$ cat src/rtl/iob_pfsm_prog_pkg.sv
// iob_pfsm_prog_pkg: shared state encoding and derived-size helpers for the
// iob_pfsm_prog LUT programmer.
package iob_pfsm_prog_pkg;

  typedef enum logic [2:0] {
    IDLE    = 3'd0,
    RST_ON  = 3'd1,
    FETCH   = 3'd2,
    SEL     = 3'd3,
    MEM     = 3'd4,
    RST_OFF = 3'd5,
    DONE    = 3'd6
  } state_t;

  // Number of DATA_W-wide bus words needed to carry one LUT entry.
  function automatic int n_words(input int lut_w, input int data_w);
    return (lut_w + data_w - 32'sd1) / data_w;
  endfunction

  // Byte distance between consecutive MEMORY window words (power of two).
  function automatic int stride(input int data_w);
    return 32'sd1 << $clog2((data_w + 32'sd7) / 32'sd8);
  endfunction

  // Number of LUT entries, one per {state, input} combination.
  function automatic int n_entries(input int input_w, input int state_w);
    return 32'sd1 << (input_w + state_w);
  endfunction

endpackage

$ cat src/rtl/iob_pfsm_prog_wsel.sv
// iob_pfsm_prog_wsel: picks bus word w out of a LUT entry, zero-padding the
// bits above the entry width.
module iob_pfsm_prog_wsel #(
  parameter int DATA_W     = 32'sd32,
  parameter int LUT_DATA_W = 32'sd3,
  parameter int N_WORDS    = 32'sd1,
  parameter int W_W        = 32'sd1
) (
  input  logic [LUT_DATA_W-1:0] entry_i,
  input  logic [W_W-1:0]        w_i,
  output logic [DATA_W-1:0]     word_o
);

  localparam int PAD_W = N_WORDS * DATA_W;

  logic [PAD_W-1:0] padded_s;

  // Widen the entry to a whole number of words, then slice word w.
  always_comb begin
    padded_s = PAD_W'(entry_i);
    if (int'(w_i) < N_WORDS) begin
      word_o = padded_s[int'(w_i)*DATA_W +: DATA_W];
    end else begin
      word_o = {DATA_W{1'b0}};
    end
  end

endmodule

$ cat src/rtl/iob_reg_r.sv
// iob_reg_r: plain register with clock enable and synchronous active-high
// reset to RST_VAL.
module iob_reg_r #(
  parameter int                DATA_W  = 32'sd1,
  parameter logic [DATA_W-1:0] RST_VAL = {DATA_W{1'b0}}
) (
  input  logic              clk_i,
  input  logic              cke_i,
  input  logic              rst_i,
  input  logic [DATA_W-1:0] data_i,
  output logic [DATA_W-1:0] data_o
);

  // Reset wins even with the clock enable low; otherwise load only when enabled.
  always_ff @(posedge clk_i) begin
    if (rst_i) begin
      data_o <= RST_VAL;
    end else if (cke_i) begin
      data_o <= data_i;
    end else begin
      data_o <= data_o;
    end
  end

endmodule

$ cat src/rtl/iob_pfsm_prog.sv
// iob_pfsm_prog: streams LUT entries into an iob_pfsm over its IOb slave port
// (SOFTRESET on, MEM_WORD_SELECT/MEMORY per word, SOFTRESET off).
// Optional feature macro: IOB_PFSM_PROG_ABORT_EN adds abort_i / error_o.
module iob_pfsm_prog
  import iob_pfsm_prog_pkg::*;
#(
  parameter int DATA_W         = 32'sd32,
  parameter int ADDR_W         = 32'sd12,
  parameter int STATE_W        = 32'sd2,
  parameter int INPUT_W        = 32'sd1,
  parameter int OUTPUT_W       = 32'sd1,
  parameter int SOFTRESET_ADDR = 32'sd0,
  parameter int WORD_SEL_ADDR  = 32'sd4,
  parameter int MEMORY_ADDR    = 32'sd256
) (
  input  logic                          clk_i,
  input  logic                          cke_i,
  input  logic                          rst_i,
  input  logic                          start_i,
  output logic                          busy_o,
  output logic                          done_o,
  input  logic                          lut_valid_i,
  input  logic [STATE_W+OUTPUT_W-1:0]   lut_data_i,
  output logic                          lut_ready_o,
`ifdef IOB_PFSM_PROG_ABORT_EN
  input  logic                          abort_i,
  output logic                          error_o,
`endif
  output logic                          iob_avalid_o,
  output logic [ADDR_W-1:0]             iob_addr_o,
  output logic [DATA_W-1:0]             iob_wdata_o,
  output logic [DATA_W/8-1:0]           iob_wstrb_o,
  input  logic                          iob_ready_i
);

  localparam int LUT_DATA_W = STATE_W + OUTPUT_W;
  localparam int N_WORDS    = n_words(LUT_DATA_W, DATA_W);
  localparam int N_ENTRIES  = n_entries(INPUT_W, STATE_W);
  localparam int STRIDE_SH  = $clog2(stride(DATA_W));
  localparam int E_W        = INPUT_W + STATE_W;
  localparam int W_W        = $clog2(N_WORDS + 32'sd1);
  localparam logic [E_W-1:0] E_LAST = E_W'(N_ENTRIES - 32'sd1);
  localparam logic [W_W-1:0] W_LAST = W_W'(N_WORDS - 32'sd1);

  logic [2:0]            state_bits_q;
  state_t                state_q, state_d;
  logic [E_W-1:0]        e_q, e_d;
  logic [W_W-1:0]        w_q, w_d;
  logic [LUT_DATA_W-1:0] entry_q, entry_d;
  logic [DATA_W-1:0]     word_s;
  logic [ADDR_W-1:0]     mem_addr_s;
  logic                  txn_s;
  logic                  abort_s;

  assign state_q = state_t'(state_bits_q);

  iob_reg_r #(.DATA_W(3), .RST_VAL(IDLE)) state_reg (
    .clk_i(clk_i), .cke_i(cke_i), .rst_i(rst_i), .data_i(state_d), .data_o(state_bits_q)
  );
  iob_reg_r #(.DATA_W(E_W), .RST_VAL({E_W{1'b0}})) e_reg (
    .clk_i(clk_i), .cke_i(cke_i), .rst_i(rst_i), .data_i(e_d), .data_o(e_q)
  );
  iob_reg_r #(.DATA_W(W_W), .RST_VAL({W_W{1'b0}})) w_reg (
    .clk_i(clk_i), .cke_i(cke_i), .rst_i(rst_i), .data_i(w_d), .data_o(w_q)
  );
  iob_reg_r #(.DATA_W(LUT_DATA_W), .RST_VAL({LUT_DATA_W{1'b0}})) entry_reg (
    .clk_i(clk_i), .cke_i(cke_i), .rst_i(rst_i), .data_i(entry_d), .data_o(entry_q)
  );

  iob_pfsm_prog_wsel #(
    .DATA_W(DATA_W), .LUT_DATA_W(LUT_DATA_W), .N_WORDS(N_WORDS), .W_W(W_W)
  ) wsel (
    .entry_i(entry_q), .w_i(w_q), .word_o(word_s)
  );

`ifdef IOB_PFSM_PROG_ABORT_EN
  logic error_q, error_d;
  logic abort_hit_s;

  iob_reg_r #(.DATA_W(1), .RST_VAL(1'b0)) error_reg (
    .clk_i(clk_i), .cke_i(cke_i), .rst_i(rst_i), .data_i(error_d), .data_o(error_q)
  );

  assign error_o = error_q;

  // Abort counts only while programming; once latched it steers the FSM to RST_OFF.
  always_comb begin
    abort_hit_s = abort_i && ((state_q == RST_ON) || (state_q == FETCH) ||
                              (state_q == SEL) || (state_q == MEM));
    abort_s     = abort_hit_s || error_q;
    if ((state_q == IDLE) && start_i) begin
      error_d = 1'b0;
    end else if (abort_hit_s) begin
      error_d = 1'b1;
    end else begin
      error_d = error_q;
    end
  end
`else
  assign abort_s = 1'b0;
`endif

  assign mem_addr_s = ADDR_W'(MEMORY_ADDR) + (ADDR_W'(e_q) << STRIDE_SH);
  assign txn_s      = iob_avalid_o && iob_ready_i;

  // Next-state and counter update; write states advance only on a handshake.
  always_comb begin
    state_d = state_q;
    e_d     = e_q;
    w_d     = w_q;
    entry_d = entry_q;
    case (state_q)
      IDLE: begin
        if (start_i) begin
          state_d = RST_ON;
          e_d     = {E_W{1'b0}};
          w_d     = {W_W{1'b0}};
        end else begin
          state_d = IDLE;
        end
      end
      RST_ON: begin
        if (txn_s) begin
          state_d = abort_s ? RST_OFF : FETCH;
        end else begin
          state_d = RST_ON;
        end
      end
      FETCH: begin
        if (abort_s) begin
          state_d = RST_OFF;
        end else if (lut_valid_i) begin
          entry_d = lut_data_i;
          w_d     = {W_W{1'b0}};
          state_d = SEL;
        end else begin
          state_d = FETCH;
        end
      end
      SEL: begin
        if (txn_s) begin
          state_d = abort_s ? RST_OFF : MEM;
        end else begin
          state_d = SEL;
        end
      end
      MEM: begin
        if (!txn_s) begin
          state_d = MEM;
        end else if (abort_s) begin
          state_d = RST_OFF;
        end else if (w_q != W_LAST) begin
          w_d     = w_q + W_W'(1'b1);
          state_d = SEL;
        end else if (e_q == E_LAST) begin
          state_d = RST_OFF;
        end else begin
          e_d     = e_q + E_W'(1'b1);
          state_d = FETCH;
        end
      end
      RST_OFF: begin
        if (txn_s) begin
          state_d = DONE;
        end else begin
          state_d = RST_OFF;
        end
      end
      DONE:    state_d = IDLE;
      default: state_d = IDLE;
    endcase
  end

  // Bus request and status outputs decoded from the registered state.
  always_comb begin
    iob_avalid_o = 1'b0;
    iob_addr_o   = {ADDR_W{1'b0}};
    iob_wdata_o  = {DATA_W{1'b0}};
    iob_wstrb_o  = {(DATA_W/8){1'b0}};
    lut_ready_o  = 1'b0;
    busy_o       = (state_q != IDLE);
    done_o       = (state_q == DONE);
    case (state_q)
      RST_ON: begin
        iob_avalid_o = 1'b1;
        iob_addr_o   = ADDR_W'(SOFTRESET_ADDR);
        iob_wdata_o  = DATA_W'(1'b1);
        iob_wstrb_o  = {(DATA_W/8){1'b1}};
      end
      FETCH: begin
        lut_ready_o = lut_valid_i && !abort_s;
      end
      SEL: begin
        iob_avalid_o = 1'b1;
        iob_addr_o   = ADDR_W'(WORD_SEL_ADDR);
        iob_wdata_o  = DATA_W'(w_q);
        iob_wstrb_o  = {(DATA_W/8){1'b1}};
      end
      MEM: begin
        iob_avalid_o = 1'b1;
        iob_addr_o   = mem_addr_s;
        iob_wdata_o  = word_s;
        iob_wstrb_o  = {(DATA_W/8){1'b1}};
      end
      RST_OFF: begin
        iob_avalid_o = 1'b1;
        iob_addr_o   = ADDR_W'(SOFTRESET_ADDR);
        iob_wdata_o  = {DATA_W{1'b0}};
        iob_wstrb_o  = {(DATA_W/8){1'b1}};
      end
      default: begin
        iob_avalid_o = 1'b0;
      end
    endcase
  end

endmodule
$ cat config.mk
export PLATFORM = ihp-sg13g2
export DESIGN_NAME = iob_pfsm_prog
export DESIGN_NICKNAME = d
export VERILOG_FILES = /design/src/rtl/iob_pfsm_prog_pkg.sv /design/src/rtl/iob_pfsm_prog_wsel.sv /design/src/rtl/iob_reg_r.sv /design/src/rtl/iob_pfsm_prog.sv
export SDC_FILE = /design/constraint.sdc
export NUM_CORES = 1
export LEC_CHECK = 0
export BUFFER_PORTS_ARGS = -buffer_cell sg13g2_buf_2
export CORE_AREA = 30 30 93 96
export CTS_BUF_LIST = sg13g2_buf_4 sg13g2_buf_8
export DETAILED_ROUTE_END_ITERATION = 12
export DIE_AREA = 0 0 123 126
export GPL_ROUTABILITY_DRIVEN = 0
export PLACE_DENSITY_LB_ADDON = 0.2
export SYNTH_ARGS = -nofsm -noshare
export SYNTH_HDL_FRONTEND = slang
export SYNTH_SLANG_ARGS = --single-unit
$ cat constraint.sdc
create_clock -name clk_i -period 2 [get_ports clk_i]
set_input_delay 0.4 -clock clk_i [delete_from_list [all_inputs] [get_ports clk_i]]
set_output_delay 0.4 -clock clk_i [all_outputs]
set_load 0.02 [all_outputs]
$ cat ihp-sg13g2_excerpts/config.mk
# From ihp-sg13g2/config.mk (excerpt)
# The design's config.mk overrides what is set with ?=.
export DONT_USE_CELLS += \
sg13g2_lgcp_1 \
sg13g2_sighold \
sg13g2_slgcp_1 \
sg13g2_dfrbp_2
export IO_PLACER_V ?= Metal2
export IO_PLACER_H ?= Metal3
export MIN_ROUTING_LAYER    ?= Metal2
export MAX_ROUTING_LAYER    ?= Metal5
$ cat ihp-sg13g2_excerpts/tech.lef
# From ihp-sg13g2/lef/sg13g2_tech.lef (excerpt)
LAYER Metal2
  TYPE ROUTING ;
  DIRECTION VERTICAL ;
  PITCH 0.48 ;
  WIDTH 0.20 ;
END Metal2
LAYER Metal3
  TYPE ROUTING ;
  DIRECTION HORIZONTAL ;
  PITCH 0.42 ;
  WIDTH 0.20 ;
END Metal3
LAYER Metal4
  TYPE ROUTING ;
  DIRECTION VERTICAL ;
  PITCH 0.48 ;
  WIDTH 0.20 ;
END Metal4
LAYER Metal5
  TYPE ROUTING ;
  DIRECTION HORIZONTAL ;
  PITCH 0.42 ;
  WIDTH 0.20 ;
END Metal5
# From ihp-sg13g2/lef/sg13g2_stdcell.lef (excerpt)
SITE CoreSite
  CLASS CORE ;
  SIZE 0.48 BY 3.78 ;
END CoreSite
$ cat ihp-sg13g2_excerpts/setRC.tcl
# From ihp-sg13g2/setRC.tcl (excerpt)
# Resistance in kohm and capacitance in pF, per um of wire. Final timing uses extracted values instead.
set_layer_rc -layer Metal2 -resistance 2.53519E-03 -capacitance 1.69121E-04
set_layer_rc -layer Metal3 -resistance 1.54329E-03 -capacitance 1.82832E-04
set_layer_rc -layer Metal4 -resistance 6.31424E-04 -capacitance 1.66454E-04
set_layer_rc -layer Metal5 -resistance 6.84051E-04 -capacitance 8.57431E-05
set_wire_rc -signal -resistance 2.07259E-03 -capacitance 1.73072E-04
set_wire_rc -clock -resistance 2.48603E-03 -capacitance 1.44812E-04
$ cat ihp-sg13g2_excerpts/cells.lib
/* An excerpt, not the whole library; the values are those that the flow read. Cells: for some kinds
   of gate, the type with the most instances after synthesis (run 1). Some cells of the worst setup
   path after synthesis (run 1) are included. Some of that path's arcs have their delay table, in
   full. Other cells, attributes and tables are omitted. */
/* ihp-sg13g2/lib/sg13g2_stdcell_typ_1p20V_25C.lib */
library (sg13g2_stdcell_typ_1p20V_25C) {
  delay_model : table_lookup;
  capacitive_load_unit (1,pf);
  leakage_power_unit : "1pW";
  time_unit : "1ns";
  voltage_unit : "1V";
  input_threshold_pct_fall : 50;
  input_threshold_pct_rise : 50;
  nom_temperature : 25;
  nom_voltage : 1.2;
  output_threshold_pct_fall : 50;
  output_threshold_pct_rise : 50;
  slew_lower_threshold_pct_fall : 20;
  slew_lower_threshold_pct_rise : 20;
  slew_upper_threshold_pct_fall : 80;
  slew_upper_threshold_pct_rise : 80;
  operating_conditions (sg13g2_stdcell_typ_1p20V_25C) {
    process : 1;
    temperature : 25;
    voltage : 1.2;
  }
  lu_table_template (TIMING_DELAY_7x7ds1) {
    variable_1 : input_net_transition;
    variable_2 : total_output_net_capacitance;
  }
  cell (sg13g2_a21oi_1) {
    area : 9.072;
    cell_leakage_power : 114.477;
    pin (Y) {
      direction : "output";
      function : "!((A1*A2)+B1)";
    }
    pin (A1) {
      direction : "input";
      capacitance : 0.00301392;
    }
    pin (A2) {
      direction : "input";
      capacitance : 0.00304949;
    }
    pin (B1) {
      direction : "input";
      capacitance : 0.00287829;
    }
  }
  cell (sg13g2_buf_1) {
    area : 7.2576;
    cell_leakage_power : 110.317;
    pin (X) {
      direction : "output";
      function : "A";
      timing () {
        related_pin : "A";
        timing_sense : positive_unate;
        timing_type : combinational;
        cell_rise (TIMING_DELAY_7x7ds1) {
          index_1 ("0.0186, 0.0966, 0.174, 0.3294, 0.6408, 1.263, 2.5074");
          index_2 ("0.001, 0.0234, 0.039, 0.0648, 0.108, 0.18, 0.3");
          values ( \
            "0.0497009, 0.115315, 0.158891, 0.230819, 0.350969, 0.551218, 0.884669", \
            "0.0829743, 0.149228, 0.192875, 0.26469, 0.385024, 0.585176, 0.91895", \
            "0.103788, 0.170779, 0.214343, 0.286279, 0.406452, 0.606907, 0.940268", \
            "0.132908, 0.202704, 0.246186, 0.317797, 0.437829, 0.63809, 0.971759", \
            "0.172056, 0.249008, 0.292117, 0.363637, 0.483223, 0.683356, 1.01661", \
            "0.224761, 0.315172, 0.358203, 0.429152, 0.5489, 0.747993, 1.08054", \
            "0.295565, 0.406667, 0.45348, 0.525325, 0.64542, 0.845755, 1.1786" \
          );
        }
      }
    }
    pin (A) {
      direction : "input";
      capacitance : 0.00226339;
    }
  }
  cell (sg13g2_dfrbpq_1) {
    area : 48.9888;
    cell_leakage_power : 510.516;
    pin (Q) {
      direction : "output";
      function : "IQ";
      timing () {
        related_pin : "CLK";
        timing_sense : non_unate;
        timing_type : rising_edge;
        cell_fall (TIMING_DELAY_7x7ds1) {
          index_1 ("0.0186, 0.0966, 0.174, 0.3294, 0.6408, 1.263, 2.5074");
          index_2 ("0.001, 0.0234, 0.039, 0.0648, 0.108, 0.18, 0.3");
          values ( \
            "0.154285, 0.209118, 0.243731, 0.300859, 0.396453, 0.555453, 0.820278", \
            "0.191894, 0.246853, 0.281603, 0.338701, 0.434144, 0.593605, 0.857955", \
            "0.217177, 0.272107, 0.306819, 0.363899, 0.459339, 0.618299, 0.883161", \
            "0.253708, 0.308658, 0.343414, 0.400468, 0.495945, 0.654813, 0.919667", \
            "0.304544, 0.359502, 0.394272, 0.451322, 0.546755, 0.705678, 0.97054", \
            "0.373717, 0.428682, 0.463415, 0.520528, 0.615938, 0.774976, 1.03977", \
            "0.460282, 0.51517, 0.549932, 0.607023, 0.702482, 0.861511, 1.12629" \
          );
        }
      }
    }
    pin (CLK) {
      direction : "input";
      capacitance : 0.00276968;
    }
    pin (D) {
      direction : "input";
      capacitance : 0.00141962;
    }
    pin (RESET_B) {
      direction : "input";
      capacitance : 0.00508666;
    }
    ff (IQ,IQN) {
      clear : "RESET_B'";
      clocked_on : "CLK";
      next_state : "D";
    }
  }
  cell (sg13g2_nor3_1) {
    area : 9.072;
    cell_leakage_power : 95.0841;
    pin (Y) {
      direction : "output";
      function : "!(A+B+C)";
    }
    pin (A) {
      direction : "input";
      capacitance : 0.00301098;
    }
    pin (B) {
      direction : "input";
      capacitance : 0.00302226;
    }
    pin (C) {
      direction : "input";
      capacitance : 0.00289876;
    }
  }
  cell (sg13g2_o21ai_1) {
    area : 9.072;
    pin (Y) {
      direction : "output";
      function : "!((A1+A2)*B1)";
      timing () {
        related_pin : "A1";
        timing_sense : negative_unate;
        timing_type : combinational;
        cell_rise (TIMING_DELAY_7x7ds1) {
          index_1 ("0.0186, 0.0966, 0.174, 0.3294, 0.6408, 1.263, 2.5074");
          index_2 ("0.001, 0.0234, 0.039, 0.0648, 0.108, 0.18, 0.3");
          values ( \
            "0.0668415, 0.223627, 0.330984, 0.508018, 0.804765, 1.29807, 2.12143", \
            "0.0953483, 0.256032, 0.363672, 0.540956, 0.837477, 1.33134, 2.15476", \
            "0.113884, 0.283765, 0.391799, 0.569293, 0.86581, 1.36012, 2.18272", \
            "0.14018, 0.334521, 0.447091, 0.626565, 0.923634, 1.41808, 2.24234", \
            "0.177062, 0.419033, 0.545726, 0.737104, 1.04045, 1.5361, 2.35958", \
            "0.230108, 0.545586, 0.69841, 0.92049, 1.25197, 1.76604, 2.59242", \
            "0.311662, 0.729801, 0.929623, 1.20332, 1.59581, 2.17108, 3.04503" \
          );
        }
      }
    }
    pin (A1) {
      direction : "input";
      capacitance : 0.00337155;
    }
    pin (A2) {
      direction : "input";
      capacitance : 0.0033406;
    }
    pin (B1) {
      direction : "input";
      capacitance : 0.00320963;
    }
  }
}
# Word level (Yosys, flattened, before mapping)
# Index checks and enable logic that the tools add are counted.
# totals
ff_bits	10
latch_bits	0
ramBits	0
mem_bits_ro	0
input_bits	9
out_inout_bits	52
n_memories	0
# classes
addsub	3
mul	0
div	0
n_lt_le_gt_ge	1
eq_ne	12
n_shift	1
mux	25
bitwise	0
reduce_logical	9
# op_table
operator	count
32-bit one-hot mux with 3 select lines	1
32-bit two-way mux	1
32-bit by 7-bit variable part select with 32-bit output	1
3-bit two-way mux	8
10-bit one-hot mux with 2 select lines	1
3-bit one-hot mux with 6 select lines	1
3-bit == test (second input constant)	4
9-bit by 5-bit adder with 10-bit output (first input constant)	1
2-bit inequality test (second input constant)	5
1-bit two-way mux	8
3-bit by 2-bit == test with 1-bit output (second input constant)	2
3-bit one-hot mux with 2 select lines	1
6-bit AND reduction	1
3-bit nonzero test	2
5-bit AND reduction	1
2-bit two-way mux	2
4-bit two-way mux	1
4-bit OR reduction	1
3-bit by 1-bit adder with 3-bit output (second input constant)	1
3-bit by 1-bit == test with 1-bit output (second input constant)	1
3-bit logical NOT	1
1-bit one-hot mux with 3 select lines	1
3-bit AND reduction	1
2-bit nonzero test	1
other kinds (3)	3

# Logic depth before layout (Yosys ltp)
# Gate-level depths: netlist (run 1).
# logic_depth
ltp_word	6
depth_mapped	5
mapped_depth_nobuf	4

# Cells and area by module
# A second synthesis (run 1) with hierarchy kept.
# hier_totals
cells_unflattened	194
hier_area_um2	2110.0
# modules_own_cells
mod	instances	cells_per_inst	area_each_um2	seq_area_each_um2
iob_pfsm_prog	1	117	1086.7	0.0
iob_reg_r at e_reg ...	3	13	230.4	147.0
iob_pfsm_prog_wsel	1	33	244.9	0.0
iob_reg_r at w_reg	1	5	87.1	49.0

# Worst setup path before layout (run 1)
# Ideal clock, no wire load.
# synth_timing
kind	flip-flop to output port
start	register state_reg.data_o[2]
end	output iob_wstrb_o[0]
t_arrival_ns	0.806
t_required_ns	1.600
setup_slack_ns	0.794
stages_incl_launch_ff	4
path_buffers	2
cell_sequence	dfrbpq_1 -> buf_1 -> o21ai_1 -> buf_1
# synth_via
elab_chain_cells	3
word_cells_on_any_way	6
cone_classes	eq/ne: 4; mux: 1; reduce/logical: 1
# synth_lines
element	line_no	source
from (decl)	iob_reg_r.sv:11	output logic [DATA_W-1:0] data_o
from (signal assigned)	iob_reg_r.sv:19	data_o <= data_i;
from (signal assigned)	iob_reg_r.sv:21	data_o <= data_o;
3-bit == test, or another cell as far along	iob_pfsm_prog.sv:183	case (state_q)
4-bit OR reduction (no line) *	n/a	
4-bit two-way mux *	iob_pfsm_prog.sv:183	
to (decl)	iob_pfsm_prog.sv:32	output logic [DATA_W/8-1:0] iob_wstrb_o,
# Mark *: on every way between the ends. The rest lies on a longest branch, timed or not.

# Final worst setup path (run 1)
# layout_timing
start	register state_reg.data_o[0]
end	output iob_addr_o[2]
# layout_via
elab_chain_cells	2
word_cells_on_any_way	3
cone_classes	eq/ne: 2; mux: 1
# layout_lines
element	line_no	source
3-bit == test / 3-bit by 2-bit == test with 1-bit output (equally long branches)	iob_pfsm_prog.sv:183	
10-bit one-hot mux with 2 select lines *	iob_pfsm_prog.sv:183	
to (decl)	iob_pfsm_prog.sv:30	output logic [ADDR_W-1:0] iob_addr_o,
# Marks and branches as above.

# Use of the excerpt's cells after synthesis (run 1)
# synth_cell_usage
lib_cell	count	area_um2
buf_1	45	326.6
dfrbpq_1	9	440.9
a21oi_1	9	81.6
nor3_1	9	81.6
o21ai_1	8	72.6
types not in the excerpt (22)	54	538.8
total	134	1542.2

# Cell delays on the worst setup path before layout (run 1)
# Ideal clock, no wire load.
# synth_path_start
kind	flip-flop to output port
launch_clk_at_ns	0.0000
# synth_arcs
lib_cell	pins	edge_in_out	input_transition_ns	fanout	load_pF	cell_delay_ns	out_arrival_ns
dfrbpq_1	CLK -> Q	rise -> fall	0.0000	4	0.0167	0.1837	0.1837
buf_1	A -> X	fall -> fall	0.0594	10	0.0286	0.1375	0.3212
o21ai_1	A1 -> Y	fall -> rise	0.0956	5	0.0292	0.2954	0.6166
buf_1	A -> X	rise -> rise	0.3171	1	0.0200	0.1896	0.8062
# synth_path_end
t_arrival_ns	0.8062
t_required_ns	1.6000
setup_slack_ns	0.7938

==> results of run 1 <==
[how the worst max path moves through the flow]
| stage | from | to | cells after the start |
|---|---|---|---|
| floorplan | state_reg.data_o[2] | iob_wstrb_o[0] | 3 |
| global placement | state_reg.data_o[2] | entry_reg.data_o[1] | 5 |
| detailed placement | cke_i | entry_reg.data_o[0] | 4 |
| CTS | state_reg.data_o[0] | iob_addr_o[2] | 6 |
| global route | state_reg.data_o[0] | iob_addr_o[2] | 6 |
| finish | state_reg.data_o[0] | iob_addr_o[2] | 6 |
[metal layers]
layer	global-route usage [%]	vias to the layer above	part of all wire (%)
Metal1	-	420	-
Metal2	9.17	316	53
Metal5	0	-	0
Metal3	6.24	8	46
Metal4	0	0	0.65
[cells in the mapped netlist, drive strengths merged, types with 4 or more instances]
master	instances	share of area [%]
buf	47	24
inv	6	2.1
o21ai	8	4.7
dfrbpq	9	29
nor2b	5	2.9
nand2	5	2.4
nand2b	6	3.9
a21oi	9	5.3
nor2	8	4.2
mux2	4	4.7
and2	4	2.4
nor3	9	5.3
[tightest hold or removal path, stage by stage, from the launching register on]
cell and delay, ns:
dfrbpq_1 0.19, a21oi_1 0.05, nor3_1 0.03
[power by group]
part	switching, W	internal [W]	total, W
registers	0.00000118	0.000246	0.000247
logic	0.0000658	0.0000198	0.0000857
clock network	0.0000441	0.0000565	0.000101
total	0.000111	0.000322	0.000433
[layout make-up]
type / count / area, um2 / area share [%]
clock buffer: 3 / 43.5 / 2.42
clock inverter: 1 / 5.44 / 0.303
inverter: 6 / 32.7 / 1.82
multi-input combinational: 70 / 689 / 38.3
sequential: 9 / 441 / 24.5
tie: 46 / 334 / 18.6
timing repair buffer: 29 / 252 / 14.0
[logic make-up after synthesis]
family / count (synthesis) / share of synthesized area (%)
compound gates: 19 / 11.6
simple gates: 47 / 28.4
mux: 4 / 4.71
other cells: 2 / 0.941
flops: 9 / 28.6
buf+inv: 53 / 25.8
[registers in the layout, indices dropped and copies added (netlist names)]
signal / flops
entry_reg.data_o: 3
e_reg.data_o: 3
state_reg.data_o: 3
[cells in the final DEF, fill, tap and decap left out, types with 3 or more instances in the layout]
cell	instances
mux2_1	4
inv_1	7
nand2b_1	5
nor2_1	6
buf_1	6
buf_4	3
nand2_1	5
tiehi	9
tielo	37
o21ai_1	8
and2_1	4
a21oi_1	9
nor2b_1	5
nor3_1	9
dfrbpq_1	9
buf_2	23
[stage by stage]
stage / instances / setup slack, ns / hold WS [ns] / total power [W] / utilization (%)
3_5_place_dp: 160 / 0.778 / 0.292 / 0.000329 / 43.6
5_1_grt: 164 / 0.498 / 0.347 / 0.000455 / 44.8
6_report: 164 / 0.602 / 0.303 / 0.000433 / 44.8
2_1_floorplan: 178 / 0.794 / 0.275 / 0.000327 / -
3_3_place_gp: 160 / 0.786 / 0.294 / 0.000329 / 43.6
4_1_cts: 164 / 0.597 / 0.305 / 0.000430 / 44.8
==> results by group, run 1 <==
Die
  – Initial Utilization: 38.5%
  – Core area: 4010 um2
  – DIE AREA: 15500 um2
  – Site row count: 17
  – Ports: 61
  – TAP cells: 0
  – Horiz. Die Dim: 123 um
  – DIE HEIGHT: 126 um

Finish
  – Share of layout cells above drive strength 1: 17.7%
  – Nets: 174
  – Design Area, Final: 1800 um2
  – Layout area overhead: 16.6%
  – Fill count: 261
  – Total inserted antenna cells: 0

Worst setup path
  – Crit Reg-Reg Endpoint: e_reg.data_o[1]
  – Worst Setup Start Kind: flip-flop
  – CP Capture Type: output port
  – Critical path class: flip-flop to output port
  – Worst path slowest cell: dfrbpq_1
  – Crit-path max FO: 8
  – WP buf/inv: 3
  – Arrival @ worst endpoint: 1.00 ns
  – R2R setup slack: 0.77 ns
  – CP peak stage delay: 0.21 ns
  – Reg2reg path depth: 6
  – CP required: 1.60 ns
  – Critical path, cell by cell: buf_1, inv_1, nor2_1, nand2_1, o21ai_1, buf_2
  – R2r startpoint: state_reg.data_o[1]
  – Family with the most delay on the worst path: buffers and inverters

Min path
  – Hold Path Stages: 2
  – Hold wc startpoint: e_reg.data_o[2]
  – Worst hold endpoint: e_reg.data_o[2]
  – Min-delay worst type: flip-flop to flip-flop

Synth
  – Post-synthesis cell count: 134
  – Seq/Total Area, Yosys: 28.6%
  – Unique masters post-synth: 27
  – Synth warnings: 1
  – Register bit total from synthesis: 9
  – Syn Area/Cell: 11.5 um2
  – Post-synth top flop: dfrbpq_1
  – Post-Syn Area: 1540 um2

Routing
  – Metal4 WL post-DR: 28 um
  – Routed wl Metal3: 1980 um
  – Vias per cell: 4.54
  – Routed len/inst: 26.2 um
  – ANT nets after route: 0
  – DR vias: 744
  – Total Routed Length: 4300 um
  – DRC Markers: 0
  – Initial DRC Count: 40
  – DR pass1 iterations: 4
  – WL Metal2: 2290 um

STA
  – Fin crit period: 1.40 ns
  – Actual slew at the worst max-slew pin: 0.302 ns
  – Final setup violation count: 0
  – Unrepaired setup endpoints after global routing: no
  – Max-fanout violation count: 0
  – Setup Skew: 0.000335 ns
  – Final period util: 69.9%
  – Max-slew violations: 0
  – Worst rel slew slack: 87.9%
  – Final Hold Fails: 0
  – Setup tns final: 0 ns
  – Fmax: 715 MHz

Clocking
  – Longest Clk Path Bufs: 2
  – Cts bufs inserted: 3
  – # hold bufs at CTS: 0
  – CTS tree: done
  – Reg clk slew, reported paths: 0.04 ns
  – Number of H-tree levels: 1
  – Setup Buffers After CTS: 0
  – # resized after CTS: 0
  – Clk sink count: 9
  – Worst-Skew Late Latency: 0.17 ns
  – Root Buffer Master: buf_4

Global routing
  – First-pass GRT wire length: 6130 um
  – Largest net degree at the start of global routing: 9
  – Tot GR Track Use: 3.76%
  – Initial antenna violation count: 0
  – GRT overflow: 0
  – Vias in the first global route: 830

Placement
  – Dpl hpwl: 3790 um
  – DP Area: 1750 um2
  – Port bufs: 23

Run status
  – Status: complete, no violations

Power
  – Leak: 143 nW
  – Power per Cell Area: 241 nW/um2
  – Peak supply drop: 1910 uV

Job
  – Maxcap violations: 0
Power figures use the tool's default switching activity.
==> inputs of run 2 (changes only) <==
clock period = 1.27 ns   (was 2 ns; I/O delays follow)
==> run 2 against run 1 <==
Die area did not move. Count of clock-buffer cells in the layout unchanged. Design area increased by 0.91%. Via count increased by 4.8%. Sequential cell count stayed put. Sequential power grew 59%. Combinational power increased by 55%. Critical path type unchanged. Critical endpoint is now iob_wstrb_o[3]. Largest cell class unchanged.
==> results by group, run 2 (synthesis results as in run 1) <==
Run status
  – Status: complete, no violations

Global routing
  – Grt Metal4 use: 0%
  – GRT overflow: 0
  – Metal2 Resource Use GR: 8.99%
  – Tot GR Track Use: 3.72%
  – Largest net degree at the start of global routing: 9
  – Most Used Layer, Global Route: Metal2
  – Vias in the first global route: 809
  – Initial antenna violation count: 0
  – First-pass GRT wire length: 6020 um
  – GR Layer Usage Metal3: 6.24%

STA
  – Fmax: 828 MHz
  – Actual slew at the worst max-slew pin: 0.260 ns
  – Setup Skew: 0.00356 ns
  – Worst rel slew slack: 89.6%
  – Hold WS: 0.241 ns
  – Fin crit period: 1.21 ns
  – Setup tns final: 0 ns
  – Final period util: 95.1%
  – Max-fanout violation count: 0
  – Unrepaired setup endpoints after global routing: no
  – Final Hold Fails: 0
  – Max-slew violations: 0
  – Final setup violation count: 0

Routing
  – ANT nets after route: 0
  – Routed wl Metal3: 1990 um
  – Metal4 WL post-DR: 69 um
  – DRC Markers: 0
  – DR vias: 780
  – Total Routed Length: 4300 um
  – Initial DRC Count: 42
  – WL Metal2: 2240 um
  – DR pass1 iterations: 4
  – Vias per cell: 4.70
  – Routed len/inst: 25.9 um

Worst setup path
  – Critical path class: flip-flop to output port
  – R2r startpoint: state_reg.data_o[2]
  – Worst Setup Start Kind: flip-flop
  – Crit Reg-Reg Endpoint: e_reg.data_o[1]
  – Reg2reg path depth: 5
  – Critical path, cell by cell: buf_1, o21ai_1, buf_2
  – Arrival @ worst endpoint: 0.95 ns
  – Crit-path max FO: 7
  – Worst path slowest cell: dfrbpq_1
  – R2R setup slack: 0.21 ns
  – Critical Path Stages: 3
  – Family with the most delay on the worst path: buffers and inverters
  – Worst setup path end: iob_wstrb_o[3]
  – Critical Path Start: state_reg.data_o[2]
  – CP Capture Type: output port
  – CP required: 1.02 ns
  – CP peak stage delay: 0.23 ns
  – WP buf/inv: 2

Clocking
  – Cts bufs inserted: 3
  – CTS tree: done
  – Root Buffer Master: buf_4
  – Reg clk slew, reported paths: 0.04 ns
  – Worst-Skew Late Latency: 0.17 ns
  – Longest Clk Path Bufs: 2
  – Number of H-tree levels: 1
  – Clk sink count: 9
  – # hold bufs at CTS: 0

Placement
  – Dpl hpwl: 3800 um
  – Port bufs: 23
  – Placed Cells: 160

Finish
  – Biggest regs: e_reg.data_o x3, entry_reg.data_o x3, state_reg.data_o x3
  – Nets: 176
  – Layout area overhead: 17.6%
  – Leading cell type in the layout, fill and taps excluded: tielo
  – Total inserted antenna cells: 0
  – Share of layout cells above drive strength 1: 18.1%
  – Commonest non-fill, non-tap cells in the layout: 37 x tielo, 23 x buf_2, 9 x a21oi_1, 9 x nor3_1, 9 x tiehi
  – Post-route insts no fill: 166

Power
  – Power per Cell Area: 375 nW/um2
  – Peak supply drop: 1790 uV
  – Leak: 143 nW

Die
  – Core area: 4010 um2
  – Ports: 61
  – TAP cells: 0
  – DIE AREA: 15500 um2
  – Site row count: 17
  – Horiz. Die Dim: 123 um
  – Initial Utilization: 38.5%
  – DIE HEIGHT: 126 um

Min path
  – Hold Path Stages: 2
  – Min-delay worst type: primary input to flip-flop

Job
  – Maxcap violations: 0
[run 2: cell types whose count changed in the layout (fill, tap and decap cells not counted)]
cell / previous run / this run
buf_1: 6 / 8
dfrbpq_1: 9 / 8
dfrbpq_2: 0 / 1
[run 2: worst min path at each step]
stage,start,endpoint
3_5_place_dp,e_reg.data_o[2],e_reg.data_o[2]
4_1_cts,rst_i,e_reg.data_o[2]
3_3_place_gp,e_reg.data_o[2],e_reg.data_o[2]
6_report,rst_i,e_reg.data_o[2]
2_1_floorplan,e_reg.data_o[2],e_reg.data_o[2]
5_1_grt,rst_i,e_reg.data_o[2]
[run 2: final cells by class]
class	instances	area (um2)
fillers	254	2200
multi-input cells	70	689
flip-flops and latches	9	443
tie cells	46	334
repair buffers	31	267
clock buffers	3	43.5
inverters	6	32.7
clock inverters	1	5.44
[run 2: stage by stage]
step	setup WS, ns	power (W)	area (um2)	utilization [%]
2_1_floorplan	0.210	0.000514	1860	-
3_3_place_gp	0.235	0.000518	1750	43.6
3_5_place_dp	0.214	0.000519	1750	43.6
4_1_cts	0.0468	0.000679	1800	44.8
5_1_grt	0.000699	0.000721	1810	45.2
6_report	0.0626	0.000680	1810	45.2
[run 2: routing by layer]
layer	up-vias	share of wire, %
Metal1	421	-
Metal2	335	52
Metal3	24	46
Metal4	0	1.6
Metal5	-	0
[run 2: worst reg2reg max path, stage by stage (launching register included)]
cell and delay, ns:
dfrbpq_1 0.25, buf_1 0.18, nor2_1 0.10, or4_1 0.17, a21oi_1 0.09, mux2_1 0.17
[run 2: where the power goes]
part | total (W) | internal (W) | switching, W
sequential | 0.000392 | 0.000388 | 0.00000403
clock | 0.000156 | 0.0000889 | 0.0000665
combinational | 0.000133 | 0.0000312 | 0.000101
[run 2: repair_timing]
action	in CTS	in global routing
setup buffers	0	2
endpoints found under the setup margin	0	3
gates resized for setup	0	1
==> inputs of run 3 (changes only) <==
clock period = 1.1 ns   (was 1.27 ns; I/O delays follow)
==> run 3 against run 2 <==
Wire length up 5.4%. Hold slack improved by 0.011 ns. Sequential share of layout area fell by 1.5 points. Via count up 4.5%. Design area up 7.6%. Combinational power up 22%.
==> results by group, run 3 (synthesis results as in run 1) <==
Worst setup path
  – Crit-path max FO: 6
  – Arrival @ worst endpoint: 0.86 ns
  – CP required: 0.88 ns
  – Worst Setup Start Kind: flip-flop
  – Critical path class: flip-flop to output port
  – CP Capture Type: output port
  – Reg2reg path depth: 5

Min path
  – Hold Path Stages: 2
  – Min-delay worst type: primary input to flip-flop

Finish
  – Leading cell type in the layout, fill and taps excluded: tielo
  – Layout area overhead: 26.6%
  – Biggest regs: e_reg.data_o x3, entry_reg.data_o x3, state_reg.data_o x3
  – Area of the multi-input gates: 704 um2
  – Share of layout cells above drive strength 1: 22.9%
  – Total inserted antenna cells: 0
  – Commonest non-fill, non-tap cells in the layout: 37 x tielo, 27 x buf_2, 16 x buf_1
  – Register area: 446 um2
  – Post-route insts no fill: 179
  – Nets: 189
  – Design Area, Final: 1950 um2
  – Fill count: 259

Die
  – Core area: 4010 um2
  – DIE HEIGHT: 126 um
  – Ports: 61
  – Initial Utilization: 38.5%
  – Horiz. Die Dim: 123 um
  – Site row count: 17
  – TAP cells: 0
  – DIE AREA: 15500 um2

STA
  – Final period util: 97.9%
  – Unrepaired setup endpoints after global routing: yes
  – Hold WS: 0.252 ns
  – Fin crit period: 1.08 ns
  – Worst rel slew slack: 88.4%
  – Setup Skew: 0.00658 ns
  – Max-slew violations: 0
  – Fmax: 929 MHz
  – Final setup violation count: 0
  – Actual slew at the worst max-slew pin: 0.290 ns
  – Final Hold Fails: 0
  – Max-fanout violation count: 0
  – Worst Slack Setup Final: 0.0236 ns

Routing
  – DRC Markers: 0
  – WL Metal2: 2380 um
  – DR vias: 815
  – DR pass1 iterations: 4
  – Initial DRC Count: 71
  – Total Routed Length: 4530 um
  – ANT nets after route: 0
  – Metal4 WL post-DR: 81 um
  – Vias per cell: 4.55
  – Routed wl Metal3: 2070 um
  – Routed len/inst: 25.3 um

Placement
  – Placed Cells: 166
  – DP Area: 1790 um2
  – Pre-CTS setup slack: 0.106 ns
  – Port bufs: 23
  – Dpl hpwl: 3790 um

Power
  – Total power: 0.000803 W
  – Leak: 134 nW
  – Power per Cell Area: 411 nW/um2
  – Peak supply drop: 3290 uV

Global routing
  – Initial antenna violation count: 0
  – Tot GR Track Use: 3.79%
  – First-pass GRT wire length: 6160 um
  – GRT overflow: 0
  – Largest net degree at the start of global routing: 9
  – Vias in the first global route: 833

Clocking
  – Root Buffer Master: buf_4
  – Worst-Skew Late Latency: 0.17 ns
  – Reg clk slew, reported paths: 0.05 ns
  – Longest Clk Path Bufs: 2
  – CTS tree: done
  – # hold bufs at CTS: 0
  – Cts bufs inserted: 3
  – Number of H-tree levels: 1
  – Clk sink count: 9

Run status
  – Status: complete, no violations

Job
  – Maxcap violations: 0
-- run 3: cell count changes in the layout (fill, tap and decap cells not counted), moves of 2 or more --
cell	previous run	this run
dfrbpq_1	8	6
buf_1	8	16
dfrbpq_2	1	3
buf_2	23	27
-- run 3: worst max-delay path, cell delays in order, from the launching register on --
cell and delay [ns]:
dfrbpq_2 0.21, nand2b_2 0.16, nor2_2 0.11, and2_1 0.11, buf_2 0.09
-- run 3: final timing paths --
kind,endpoint,slack (ns),from
worst max-delay path,iob_wdata_o[1],0.02,state_reg.data_o[1]
worst min-delay path,state_reg.data_o[1],0.25,rst_i
worst min register to register,e_reg.data_o[2],0.32,e_reg.data_o[2]
worst max register to register,entry_reg.data_o[1],0.11,state_reg.data_o[0]
-- run 3: layout make-up --
cell class | instances | area share (%)
Inverter | 6 | 1.77
Sequential cell | 9 | 22.9
Multi-Input combinational cell | 70 | 36.1
Tie cell | 46 | 17.1
Clock buffer | 3 | 2.23
Clock inverter | 1 | 0.279
Timing Repair Buffer | 44 | 19.7
-- run 3: through the flow --
step	TNS (ns)	util, %
CTS	0	46.8
finish	0	48.7
floorplan	0	-
global route	-0.149	48.7
detailed placement	0	44.7
global placement	0	44.7
-- run 3: power by group --
| group | switching (W) | internal (W) |
|---|---|---|
| combinational | 0.000120 | 0.0000419 |
| clock | 0.0000851 | 0.000103 |
| sequential | 0.00000507 | 0.000448 |
| total | 0.000210 | 0.000593 |
-- run 3: per-layer routing --
layer   track usage (%)  part of all wire (%)
Metal5                0                     0
Metal4           0.0896                   1.8
Metal3             6.10                    46
Metal2             9.38                    53
-- run 3: timing repair --
item                       4_1_cts  5_1_grt
setup endpoints to repair       11       15
setup buffers                    4        5
pin swaps                        2        2
gates resized for setup          3        9
